[config.mk]
export PLATFORM = asap7
export DESIGN_NAME = fwd_hazard_unit
export DESIGN_NICKNAME = d
export VERILOG_FILES = /design/src/rtl/fwd_hazard_unit_pkg.sv /design/src/rtl/fwd_hazard_unit_match.sv /design/src/rtl/fwd_hazard_unit.sv
export SDC_FILE = /design/constraint.sdc
export NUM_CORES = 1
export LEC_CHECK = 0
export ABC_CLOCK_PERIOD_IN_PS = 560
export BUFFER_PORTS_ARGS = -buffer_cell BUFx2_ASAP7_75t_R
export CELL_PAD_IN_SITES_DETAIL_PLACEMENT = 1
export CELL_PAD_IN_SITES_GLOBAL_PLACEMENT = 1
export CORE_ASPECT_RATIO = 1.5
export CORE_MARGIN = 0.5
export CORE_UTILIZATION = 40
export CORNER = BC
export CTS_BUF_LIST = BUFx8_ASAP7_75t_R
export DETAILED_ROUTE_END_ITERATION = 6
export PLACE_DENSITY_LB_ADDON = 0.1
export SLEW_MARGIN = 20
export SYNTH_ARGS = -nofsm -noshare
export SYNTH_HDL_FRONTEND = slang
export SYNTH_HIERARCHICAL = 1
export SYNTH_MINIMUM_KEEP_SIZE = 0
export SYNTH_SLANG_ARGS = --single-unit
[constraint.sdc]
# times in ps, capacitances in fF
create_clock -name clk -period 560 [get_ports clk]
set_input_delay 112 -clock clk [delete_from_list [all_inputs] [get_ports clk]]
set_output_delay 112 -clock clk [all_outputs]
set_load 1 [all_outputs]
[src/rtl/fwd_hazard_unit_pkg.sv]
// Shared types and helpers for the forwarding / load-use hazard unit.
// Entries store destination indices at a fixed maximum width so the struct stays non-parametric.
package fwd_hazard_unit_pkg;

   localparam int REG_W_MAX = 8;
   localparam int FWD_RF    = 0;

   typedef struct packed {
      logic                 valid;
      logic                 wr;
      logic                 ld;
      logic [REG_W_MAX-1:0] dst;
   } entry_t;

   function automatic int fwd_width(input int stages);
      return (stages < 1) ? 1 : $clog2(stages + 1);
   endfunction

endpackage

[src/rtl/fwd_hazard_unit_match.sv]
// Priority-encoded forwarding select for one ID source operand.
// The youngest matching producer (lowest stage index) wins.
module fwd_match
   import fwd_hazard_unit_pkg::*;
#(
   parameter int STAGES   = 3,
   parameter int LOAD_LAT = 1,
   parameter int ZERO_REG = 0,
   parameter int FWD_W    = fwd_width(STAGES)
) (
   input  logic [REG_W_MAX-1:0] src,
   input  logic                 src_used,
   input  entry_t               ent [1:STAGES],
   output logic [FWD_W-1:0]     sel,
   output logic                 load_use
);

   logic src_is_zero;

   assign src_is_zero = (ZERO_REG != 0) && (src == '0);

   // Scan oldest to youngest so the youngest match overwrites the result.
   always_comb begin
      sel      = FWD_W'(FWD_RF);
      load_use = 1'b0;
      for (int k = STAGES; k >= 1; k--) begin
         if (src_used && !src_is_zero && ent[k].valid && ent[k].wr &&
             (ent[k].dst == src)) begin
            sel      = FWD_W'(k);
            load_use = ent[k].ld && (k <= LOAD_LAT);
         end
      end
   end

endmodule

[src/rtl/fwd_hazard_unit.sv]
// Forwarding select and load-use stall generation for an in-order pipeline,
// tracking the instructions in the stages downstream of decode.
module fwd_hazard_unit
   import fwd_hazard_unit_pkg::*;
#(
   parameter int REG_W    = 3,
   parameter int STAGES   = 3,
   parameter int LOAD_LAT = 1,
   parameter int ZERO_REG = 0,
   parameter int CNT_W    = 16
) (
   input  logic                          clk,
   input  logic                          rst,
   input  logic                          id_valid,
   input  logic [REG_W-1:0]              id_rs,
   input  logic [REG_W-1:0]              id_rt,
   input  logic                          id_rs_used,
   input  logic                          id_rt_used,
   input  logic [REG_W-1:0]              id_dst,
   input  logic                          id_wr,
   input  logic                          id_mem_rd,
   input  logic                          flush,
   input  logic                          hold,
   output logic                          stall,
   output logic [fwd_width(STAGES)-1:0]  rs_fwd,
   output logic [fwd_width(STAGES)-1:0]  rt_fwd,
   output logic [CNT_W-1:0]              stall_cnt
);

   localparam int FWD_W = fwd_width(STAGES);

   entry_t               ent [1:STAGES];
   entry_t               id_ent;
   logic [FWD_W-1:0]     rs_sel;
   logic [FWD_W-1:0]     rt_sel;
   logic                 rs_lu;
   logic                 rt_lu;
   logic                 issue;

   function automatic logic [CNT_W-1:0] sat_inc(input logic [CNT_W-1:0] v);
      return (&v) ? v : v + 1'b1;
   endfunction

   always_comb begin
      id_ent       = '0;
      id_ent.valid = 1'b1;
      id_ent.wr    = id_wr;
      id_ent.ld    = id_mem_rd;
      id_ent.dst   = REG_W_MAX'(id_dst);
   end

   fwd_match #(
      .STAGES   (STAGES),
      .LOAD_LAT (LOAD_LAT),
      .ZERO_REG (ZERO_REG),
      .FWD_W    (FWD_W)
   ) u_rs_match (
      .src      (REG_W_MAX'(id_rs)),
      .src_used (id_rs_used),
      .ent      (ent),
      .sel      (rs_sel),
      .load_use (rs_lu)
   );

   fwd_match #(
      .STAGES   (STAGES),
      .LOAD_LAT (LOAD_LAT),
      .ZERO_REG (ZERO_REG),
      .FWD_W    (FWD_W)
   ) u_rt_match (
      .src      (REG_W_MAX'(id_rt)),
      .src_used (id_rt_used),
      .ent      (ent),
      .sel      (rt_sel),
      .load_use (rt_lu)
   );

   // Flush squashes the ID instruction, so it can never stall.
   assign stall  = id_valid && !flush && (rs_lu || rt_lu);
   assign issue  = id_valid && !stall && !flush;
   assign rs_fwd = stall ? FWD_W'(FWD_RF) : rs_sel;
   assign rt_fwd = stall ? FWD_W'(FWD_RF) : rt_sel;

   // Stage boundary: ID -> EX and down the tracked stages.
   always_ff @(posedge clk) begin
      if (rst) begin
         for (int k = 1; k <= STAGES; k++) begin
            ent[k].valid <= 1'b0;
            ent[k].wr    <= 1'b0;
            ent[k].ld    <= 1'b0;
         end
         stall_cnt <= '0;
      end else if (!hold) begin
         for (int k = STAGES; k >= 2; k--) begin
            ent[k] <= ent[k-1];
         end
         if (issue) begin
            ent[1] <= id_ent;
         end else begin
            ent[1].valid <= 1'b0;
            ent[1].wr    <= 1'b0;
            ent[1].ld    <= 1'b0;
         end
         if (stall) begin
            stall_cnt <= sat_inc(stall_cnt);
         end
      end
   end

endmodule
# After elaboration in Yosys (flattened, before gate mapping)

Cells that the tools add are included.

Add/subtract/negate cells: 1
Equal/unequal tests: 6
Mux-type cells: 11
Bitwise logic cells: 3
Reductions and logical operators: 29

Operator list:

| operator                                       | number |
|---|---|
| logical AND 1 bit                              | 22 |
| equality test 3 bit                            | 6 |
| adder 16 x 1 -> 16 bit (second input constant) | 1 |
| two-way mux 2 bit                              | 8 |
| AND reduction 16 bit                           | 1 |
| AND reduction 3 bit                            | 2 |
| two-way mux 3 bit                              | 1 |
| NOT 1 bit                                      | 3 |
| logical NOT 1 bit                              | 2 |
| two-way mux 1 bit                              | 2 |
| AND reduction 2 bit                            | 1 |
| logical OR 1 bit                               | 1 |

Bits in registers: 32
Output and inout bits: 21

# Longest topological paths before layout

Gate-level depths: netlist of run 1.

Depth in word-level cells: 10
Mapped depth: 10
Mapped depth without buffers: 10

# Cells and area by module

Netlist of run 1, hierarchy kept.

Modules (own cells, without submodules):

| module          | times used | cells an instance | area an instance (sq um) | sequential area each (sq um) |
|---|---|---|---|---|
| fwd_hazard_unit | 1          | 188               | 23.663                   | 9.914 |
| fwd_match       | 2          | 41                | 5.672                    | 0.000 |

# Worst setup path before layout of run 1

No wires, ideal clock.

Kind: input to output
From: in id_rs[0]
To: out rs_fwd[0]
Arrival: 247.2 ps
Required time: 448.0 ps
Setup slack: 200.8 ps
Cell stages on the path: 7
Buffers on the path: 0
Cells stage by stage: XNOR2x2 > AND3x1 > AND4x2 > AND2x4 > NOR2x1 > OR3x1 > AND2x2

Cells in the longest elaborated chain, start to end: 6
Elaborated cells on any way between the ends: 13
Classes of those cells: eq/ne: 3; mux: 5; reduce/logical: 5

Ends and longest elaborated chain:

| element             | RTL line                    | text |
|---|---|---|
| start: declaration  | fwd_hazard_unit.sv:15       | `input logic [REG_W-1:0] id_rs,` |
| equality test 3 bit | fwd_hazard_unit_match.sv:28 | `(ent[k].dst == src)) begin` |
| logical AND 1 bit   | fwd_hazard_unit_match.sv:27 | `if (src_used && !src_is_zero && ent[k].valid && ent[k].wr &&` |
| two-way mux 1 bit   | fwd_hazard_unit_match.sv:27 |  |
| via rs_lu           | fwd_hazard_unit.sv:36       | `logic rs_lu;` |
| logical OR 1 bit    | fwd_hazard_unit.sv:79       | `assign stall = id_valid && !flush && (rs_lu \|\| rt_lu);` |
| logical AND 1 bit   | fwd_hazard_unit.sv:79       |  |
| two-way mux 2 bit   | fwd_hazard_unit.sv:81       | `assign rs_fwd = stall ? FWD_W'(FWD_RF) : rs_sel;` |
| end: declaration    | fwd_hazard_unit.sv:25       | `output logic [fwd_width(STAGES)-1:0] rs_fwd,` |

The timed path passes the listed nets, and every way through them passes these cells.

# Worst setup path after layout of run 1

From: in id_rs[0]
To: out rt_fwd[0]

Cells in the longest elaborated chain, start to end: 6

Ends and longest elaborated chain:

| element             | RTL line                    | text |
|---|---|---|
| equality test 3 bit | fwd_hazard_unit_match.sv:28 |  |
| logical AND 1 bit   | fwd_hazard_unit_match.sv:27 |  |
| two-way mux 1 bit   | fwd_hazard_unit_match.sv:27 |  |
| via rs_lu           | fwd_hazard_unit.sv:36       |  |
| logical OR 1 bit    | fwd_hazard_unit.sv:79       |  |
| logical AND 1 bit   | fwd_hazard_unit.sv:79       |  |
| two-way mux 2 bit   | fwd_hazard_unit.sv:82       | `assign rt_fwd = stall ? FWD_W'(FWD_RF) : rt_sel;` |
| end: declaration    | fwd_hazard_unit.sv:26       | `output logic [fwd_width(STAGES)-1:0] rt_fwd,` |

The timed path passes the listed nets, and every way through them passes these cells.

==> summary.txt, run 1 <==
Routing
  – Detail Route M4 WL: 28 um
  – Vias: 2308
  – 1st-pass router iterations: 2
  – Vias per inst: 5.187
  – Drt first-iter violations: 31
  – DRT antenna net count: 0
  – DRT M2 WL: 216 um
  – DR WL M3: 349 um
  – Remaining DRCs: 0
  – Post-Route WL: 613 um
  – Drt wl/cell: 1.378 um

Worst setup path
  – Class of the most critical setup path: in2out
  – Register-to-Register Path Depth: 10
  – FF-to-FF End: stall_cnt[15]
  – Worst path arrival time: 286 ps
  – WP data required: 448 ps
  – Startpoint types: input pin
  – Worst Setup End Kind: output port
  – Maximum fanout along the worst path: 5
  – FF-to-FF Start: ent[22]
  – Reg2Reg Setup Slack: 270 ps

Timing
  – Setup total negative slack: 0 ps
  – Hold WS: 38.47 ps
  – Final Hold Fails: 0
  – Tmin final: 398.4 ps
  – Setup Viol. Count Final: 0
  – Worst-margin pin slew: 97.28 ps
  – Rel. slew slack: 69.60%
  – Final WS setup: 161.6 ps
  – Unrepaired setup endpoints after global routing: no
  – Max-slew violations: 0
  – Final worst-path cycle share: 71.15%
  – Clock skew: 1.738 ps
  – F_max: 2510 MHz

Clock tree
  – Num CTS Buffers: 5
  – H-tree depth: 2
  – CTS tree: built
  – Clock Sinks: 32
  – Clock buffer depth: 2
  – Post-CTS Setup Bufs: 0
  – Clock slew at reported path FFs: 11 ps
  – Post-CTS Hold Buffers: 0
  – CTS Root Cell: BUFx8
  – Clock latency on the worst-skew pair: 36 ps
  – CTS resizes: 0

Place
  – Placer congestion estimate: 0.5900
  – Post-DP Area: 41.20 um2
  – I/O Buffers: 38
  – Setup Slack @ Placement: 162.0 ps
  – Placed wire-length estimate: 521.5 um

Outcome
  – Status: finished, final reports clean

Global routing
  – Pin count of the biggest net entering global routing: 21
  – Via count of the first global-routing pass: 2365
  – First-pass GRT wire length: 1.033 mm
  – Total track usage: 8.036%
  – Total gr overflow: 0

Cells and area
  – Synthesis-to-finish area growth: 24.54%
  – Commonest non-fill, non-tap cell in the layout: TIELOx1
  – Ant diodes: 0
  – Multi-input logic area: 22.21 um2
  – Nets: 380
  – Fillers: 626
  – Storage cell area: 9.331 um2
  – Final instance area: 42.25 um2
  – Commonest non-fill, non-tap cells in the layout: TIELOx1 (62), XNOR2x2 (45), INVx1 (42)
  – Share of layout cells above drive strength 1: 38.84%

Logic synthesis
  – Syn Area/Cell: 0.1295 um2
  – Post-synthesis cell area: 33.93 um2
  – Gate Count Post-Synth: 262
  – Number of synthesis warnings: 34

Die
  – Initial core utilization: 41.13%
  – Die Ht: 12.28 um
  – Core area: 82.49 um2
  – Die Width: 8.519 um
  – Die area: 104.6 um2
  – IO Pins: 39
  – Row cnt: 41

Power
  – VDD IR max: 1.783 mV
  – Leakage power figure: 26.89 nW
  – Pwr per Cell Area: 5608 mW/mm2

Job
  – Max-cap violations: 0

Hold path
  – HP Start: stall_cnt[15]
  – Hold Path Class: reg2reg
  – Hold path endpoint: stall_cnt[15]
  – Hold depth: 1
## worst max-delay path, cell delays in order
cell and delay (ps):
BUFx2 14, XNOR2x2 22, AND3x1 18, AND4x2 31
AND2x4 17, NOR2x1 10, OR3x1 29, AND2x2 18
BUFx2 13
## area by class of cell
| cell class | count | share of cell area (%) |
|---|---|---|
| Clock buffer | 5 | 2.070 |
| Clock inverter | 3 | 0.4141 |
| Inverter | 41 | 4.244 |
| Multi-Input combinational cell | 182 | 52.55 |
| Sequential cell | 32 | 22.08 |
| Tap cell | 82 | 5.659 |
| Tie cell | 62 | 6.418 |
| Timing Repair Buffer | 38 | 6.556 |
## state kept, by name, summed over array words and instances, names as in the netlist
signal	cells
stall_cnt	16
ent	16
## routing by layer
layer | track usage, % | share of wire, %
M2 | 14.95 | 35
M4 | 1.902 | 4.6
M5 | 2.842 | 2.9
M7 | 0 | 0
M6 | 0 | 0
M3 | 18.76 | 57
## through the flow
| stage | instances | utilization, % | total power [mW] |
|---|---|---|---|
| 2_1_floorplan | 323 | - | 0.1588 |
| 3_3_place_gp | 437 | 49.95 | 0.1650 |
| 3_5_place_dp | 437 | 49.95 | 0.1653 |
| 4_1_cts | 445 | 51.22 | 0.2383 |
| 5_1_grt | 445 | 51.22 | 0.2442 |
| 6_report | 445 | 51.22 | 0.2370 |
## worst max-delay path by stage
stage	slack, ps	cells after the start	start	endpoint
floorplan	201	7	id_rs[0]	rs_fwd[0]
finish	162	9	id_rs[0]	rt_fwd[0]
global placement	165	9	id_rs[0]	rs_fwd[1]
CTS	162	9	id_rs[0]	rt_fwd[0]
detailed placement	162	9	id_rs[0]	rt_fwd[0]
global route	157	9	id_rs[0]	rs_fwd[1]
## power by group
part           switching, mW  internal [mW]
combinational         0.0256         0.0377
sequential           0.00391         0.0957
clock                 0.0318         0.0422
No activity file was read; power rests on OpenSTA's default activity.
==> inputs of run 2 (changes only) <==
- ABC_AREA: default -> 1
- ABC_CLOCK_PERIOD_IN_PS: 560 -> 330
- clock period: 560 -> 330 ps (I/O delays scaled with it)
==> summary.txt, run 2 <==
Global routing
  – Total gr overflow: 0
  – Pin count of the biggest net entering global routing: 16
  – Via count of the first global-routing pass: 3813
  – First-pass GRT wire length: 1.658 mm
  – Total track usage: 8.610%

Hold path
  – Hold Path Class: reg2reg
  – Hold path endpoint: stall_cnt[15]
  – HP Start: stall_cnt[15]
  – Hold depth: 1

Cells and area
  – Commonest non-fill, non-tap cells in the layout: TIELOx1 (88), INVx1 (78), NOR2x1 (74)
  – Commonest non-fill, non-tap cell in the layout: TIELOx1
  – Synthesis-to-finish area growth: 18.43%
  – Ant diodes: 0
  – Share of layout cells above drive strength 1: 19.97%
  – Nets: 593
  – Top flop regs: ent x16, stall_cnt x16

Routing
  – Drt wl/cell: 1.437 um
  – Post-Route WL: 974 um
  – DR WL M3: 599 um
  – Remaining DRCs: 0
  – Drt first-iter violations: 35
  – DRT M2 WL: 324 um
  – Vias per inst: 5.178
  – Vias: 3511
  – 1st-pass router iterations: 3
  – Detail Route M4 WL: 33 um
  – DRT antenna net count: 0

Worst setup path
  – CP peak stage delay: 36 ps
  – WP data required: 264 ps
  – Worst path arrival time: 248 ps
  – Reg2Reg Setup Slack: 67 ps
  – Critical path's slowest cell: DFFHQNx1
  – Maximum fanout along the worst path: 8
  – FF-to-FF Start: ent[22]
  – Register-to-Register Path Depth: 12
  – FF-to-FF End: stall_cnt[9]
  – Class of the most critical setup path: reg2out
  – Worst Setup End Kind: output port
  – Startpoint types: register
  – Crit path cell chain: INVx1, NAND2x2, OAI21x1, NOR2x1, AND4x1, INVx1, NAND2x1, AND2x2, NOR2x1, BUFx2

Logic synthesis
  – Gate Count Post-Synth: 454
  – Syn Area/Cell: 0.1124 um2
  – Number of synthesis warnings: 34
  – Post-synthesis cell area: 51.02 um2

Timing
  – Clock skew: 2.145 ps
  – Max-slew violations: 0
  – F_max: 3183 MHz
  – Final WS setup: 15.84 ps
  – Final worst-path cycle share: 95.20%
  – Unrepaired setup endpoints after global routing: no
  – Setup total negative slack: 0 ps
  – Worst-margin pin slew: 71.73 ps
  – Setup Viol. Count Final: 0
  – Final Hold Fails: 0
  – Rel. slew slack: 77.59%
  – Tmin final: 314.2 ps

Die
  – IO Pins: 39
  – Initial core utilization: 40.36%
  – Die area: 151.6 um2
  – Row cnt: 51
  – Core area: 126.4 um2
  – Die Width: 10.22 um
  – Die Ht: 14.83 um

Clock tree
  – Clock buffer depth: 2
  – Num CTS Buffers: 5
  – Post-CTS Setup Bufs: 0
  – Clock latency on the worst-skew pair: 37 ps
  – Clock slew at reported path FFs: 12 ps
  – CTS resizes: 0
  – Post-CTS Hold Buffers: 0
  – H-tree depth: 2
  – CTS tree: built
  – Clock Sinks: 32
  – CTS Root Cell: BUFx8

Power
  – Pwr per Cell Area: 8094 mW/mm2
  – VDD IR max: 2.487 mV
  – Total power: 489.0 uW
  – Leakage power figure: 35.88 nW

Place
  – I/O Buffers: 38
  – Setup Slack @ Placement: 32.02 ps
  – Placed wire-length estimate: 852.9 um
  – Placer congestion estimate: 0.5198

Outcome
  – Status: finished, final reports clean

Job
  – Max-cap violations: 0
## run 2: worst max-delay path by stage
stage	slack, ps	start	cells after the start	to
global route	2	ent[22]	10	rt_fwd[1]
global placement	34	id_rt[0]	11	rt_fwd[0]
floorplan	60	id_rs[0]	14	stall_cnt[5]
detailed placement	32	id_rs[0]	11	rt_fwd[0]
finish	16	ent[22]	10	rt_fwd[0]
CTS	15	ent[22]	10	rt_fwd[0]
## run 2: layer usage
metal | up-vias | GRT usage (%) | part of all wire (%)
M7 | - | 0 | 0
M6 | 0 | 0 | 0
M5 | 0 | 1.759 | 1.7
M4 | 24 | 1.576 | 3.4
M3 | 74 | 21.58 | 61
M2 | 1868 | 15.57 | 33
M1 | 1545 | - | -
## run 2: final cells by class
cell class | instances | area (um2)
fill | 1013 | 65.99
multi-input combinational | 317 | 35.85
sequential | 32 | 9.331
clock buffer | 5 | 0.8748
clock inverter | 3 | 0.2770
tap | 102 | 2.974
tie | 88 | 3.849
inverter | 91 | 4.316
timing repair buffer | 40 | 2.945
## run 2: report_power, final
| part | switching (mW) | internal (mW) | total, mW |
|---|---|---|---|
| Clock | 0.0672 | 0.0747 | 0.142 |
| Combinational | 0.109 | 0.0706 | 0.179 |
| Sequential | 0.00547 | 0.162 | 0.168 |
## run 2: through the flow
| stage | cells | instance area (um2) | utilization (%) | hold slack (ps) |
|---|---|---|---|---|
| finish | 678 | 60.42 | 47.80 | 41.65 |
| global route | 678 | 60.42 | 47.80 | 43.41 |
| CTS | 678 | 60.42 | 47.80 | 41.71 |
| detailed placement | 670 | 59.27 | 46.89 | 41.23 |
| global placement | 670 | 59.27 | 46.89 | 41.05 |
| floorplan | 541 | 54.82 | - | 39.03 |
## run 2: critical path, delay by kind of cell, from the launching register on
| kind | cells | cell delay (ps) |
|---|---|---|
| AO/OA/AOI/OAI | 1 | 12 |
| buffers and inverters | 3 | 53 |
| flip-flops | 1 | 36 |
| AND/OR/NAND/NOR | 6 | 107 |
==> inputs of run 3 (changes only) <==
==> constraint.sdc (replaced) <==
# times in ps, capacitances in fF
create_clock -name clk -period 330 [get_ports clk]
set_input_delay 33 -clock clk [delete_from_list [all_inputs] [get_ports clk]]
set_output_delay 33 -clock clk [all_outputs]
set_load 1 [all_outputs]
==> summary.txt, run 3 (same netlist as run 2, synthesis figures left out) <==
Clock tree
  – Clock Sinks: 32
  – Clock latency on the worst-skew pair: 37 ps
  – Clock slew at reported path FFs: 14 ps
  – Post-CTS Setup Bufs: 0
  – CTS Root Cell: BUFx8
  – H-tree depth: 2
  – Num CTS Buffers: 5
  – Post-CTS Hold Buffers: 0
  – CTS tree: built
  – Clock buffer depth: 2
  – CTS resizes: 0

Hold path
  – Hold Path Class: in2reg

Timing
  – Setup Viol. Count Final: 0
  – Rel. slew slack: 66.25%
  – Unrepaired setup endpoints after global routing: no
  – Max-slew violations: 0
  – Clock skew: 2.468 ps
  – Final Hold Fails: 0
  – Worst-margin pin slew: 108.0 ps
  – F_max: 3542 MHz
  – Setup total negative slack: 0 ps
  – Tmin final: 282.3 ps
  – Final worst-path cycle share: 85.55%

Outcome
  – Status: finished, final reports clean

Die
  – Row cnt: 51
  – Initial core utilization: 40.36%
  – Die Ht: 14.83 um
  – Die Width: 10.22 um
  – Core area: 126.4 um2
  – Die area: 151.6 um2
  – IO Pins: 39

Worst setup path
  – Worst path arrival time: 249 ps
  – Class of the most critical setup path: reg2out
  – Maximum fanout along the worst path: 8
  – Worst Setup End Kind: output port
  – WP data required: 297 ps
  – Startpoint types: register

Power
  – Clk pwr share: 29.3%
  – Combinational fraction of design power: 36.4%
  – VDD IR max: 2.191 mV
  – Pwr per Cell Area: 8098 mW/mm2
  – Leakage power figure: 35.81 nW
  – Internal Pwr Total: 307.4 uW
  – Sequential power share: 34.4%
  – Psw: 181.1 uW
  – Sw Ratio: 37.08%

Global routing
  – Total gr overflow: 0
  – First-pass GRT wire length: 1.636 mm
  – Total track usage: 8.507%
  – Via count of the first global-routing pass: 3717
  – Pin count of the biggest net entering global routing: 18

Cells and area
  – Share of layout cells above drive strength 1: 19.83%
  – Ant diodes: 0
  – Nets: 592
  – Top flop regs: ent x16, stall_cnt x16
  – Non-Filler Instances: 677
  – Commonest non-fill, non-tap cells in the layout: TIELOx1 (88), INVx1 (78), NOR2x1 (74)
  – Synthesis-to-finish area growth: 18.26%
  – Fillers: 996
  – Commonest non-fill, non-tap cell in the layout: TIELOx1

Routing
  – 1st-pass router iterations: 2
  – Vias: 3504
  – Detail Route M4 WL: 30 um
  – Remaining DRCs: 0
  – Drt first-iter violations: 42
  – Max layer used: M5
  – DR WL M3: 571 um
  – Post-Route WL: 958 um
  – Vias per inst: 5.176
  – DRT antenna net count: 0
  – DRT M2 WL: 336 um
  – Drt wl/cell: 1.415 um

Place
  – Placed wire-length estimate: 831.3 um
  – Placer congestion estimate: 0.5372
  – Placed instance count: 669
  – I/O Buffers: 38

Job
  – Max-cap violations: 0
[run 3: changes by cell type in the layout (fill, tap and decap cells not counted)]
cell / previous run / this run
BUFx3: 2 / 1
[run 3: power by group through the flow]
stage	logic, mW	clock network (mW)	registers [mW]
finish	0.178	0.143	0.168
global route	0.187	0.151	0.168
CTS	0.177	0.146	0.168
detailed placement	0.177	0	0.173
global placement	0.175	0	0.172
floorplan	0.164	0	0.172
[run 3: path summary, 6_finish.rpt]
kind / startpoint / to / depth (start not counted) / slack (ps)
worst max-delay path: ent[22] / rt_fwd[1] / 10 / 48
worst min-delay path: id_mem_rd / ent[30] / 3 / 17
worst max register to register: ent[22] / stall_cnt[14] / 12 / 71
worst min register to register: stall_cnt[15] / stall_cnt[15] / 1 / 41
[run 3: final cells by class]
class | instances | area [um2] | area share [%]
tie | 88 | 3.849 | 6.380
multi-input combinational | 317 | 35.85 | 59.42
clock buffer | 5 | 0.8748 | 1.450
clock inverter | 3 | 0.2770 | 0.4592
sequential | 32 | 9.331 | 15.47
timing repair buffer | 39 | 2.858 | 4.737
inverter | 91 | 4.316 | 7.153
tap | 102 | 2.974 | 4.930
[run 3: metal layers]
metal  GRT usage, %  up-vias
M1                -     1542
M2            15.62     1884
M3            20.66       54
M4            1.825       24
M5            2.132        0
M6                0        0
M7                0        -
[run 3: critical path, stage by stage, from the launching register on]
cell and delay, ps:
DFFHQNx1 36, INVx1 28, NAND2x2 23, OAI21x1 12, NOR2x1 13, AND4x1 24
INVx1 9, NAND2x1 14, AND2x2 25, NOR2x1 9, BUFx2 15
[run 3: per-stage QoR]
step                      setup WS (ps)  utilization, %  cell area, um2  power (mW)  hold WS [ps]
after detailed placement          72.58           46.82           59.18      0.3494         41.03
after global routing              36.58           47.73           60.33      0.5065         16.45
final                             47.68           47.73           60.33      0.4885         16.89
after floorplan                   74.73               -           54.82      0.3365         39.03
after CTS                         46.95           47.73           60.33      0.4915         16.90
after global placement            76.19           46.82           59.18      0.3479         40.97
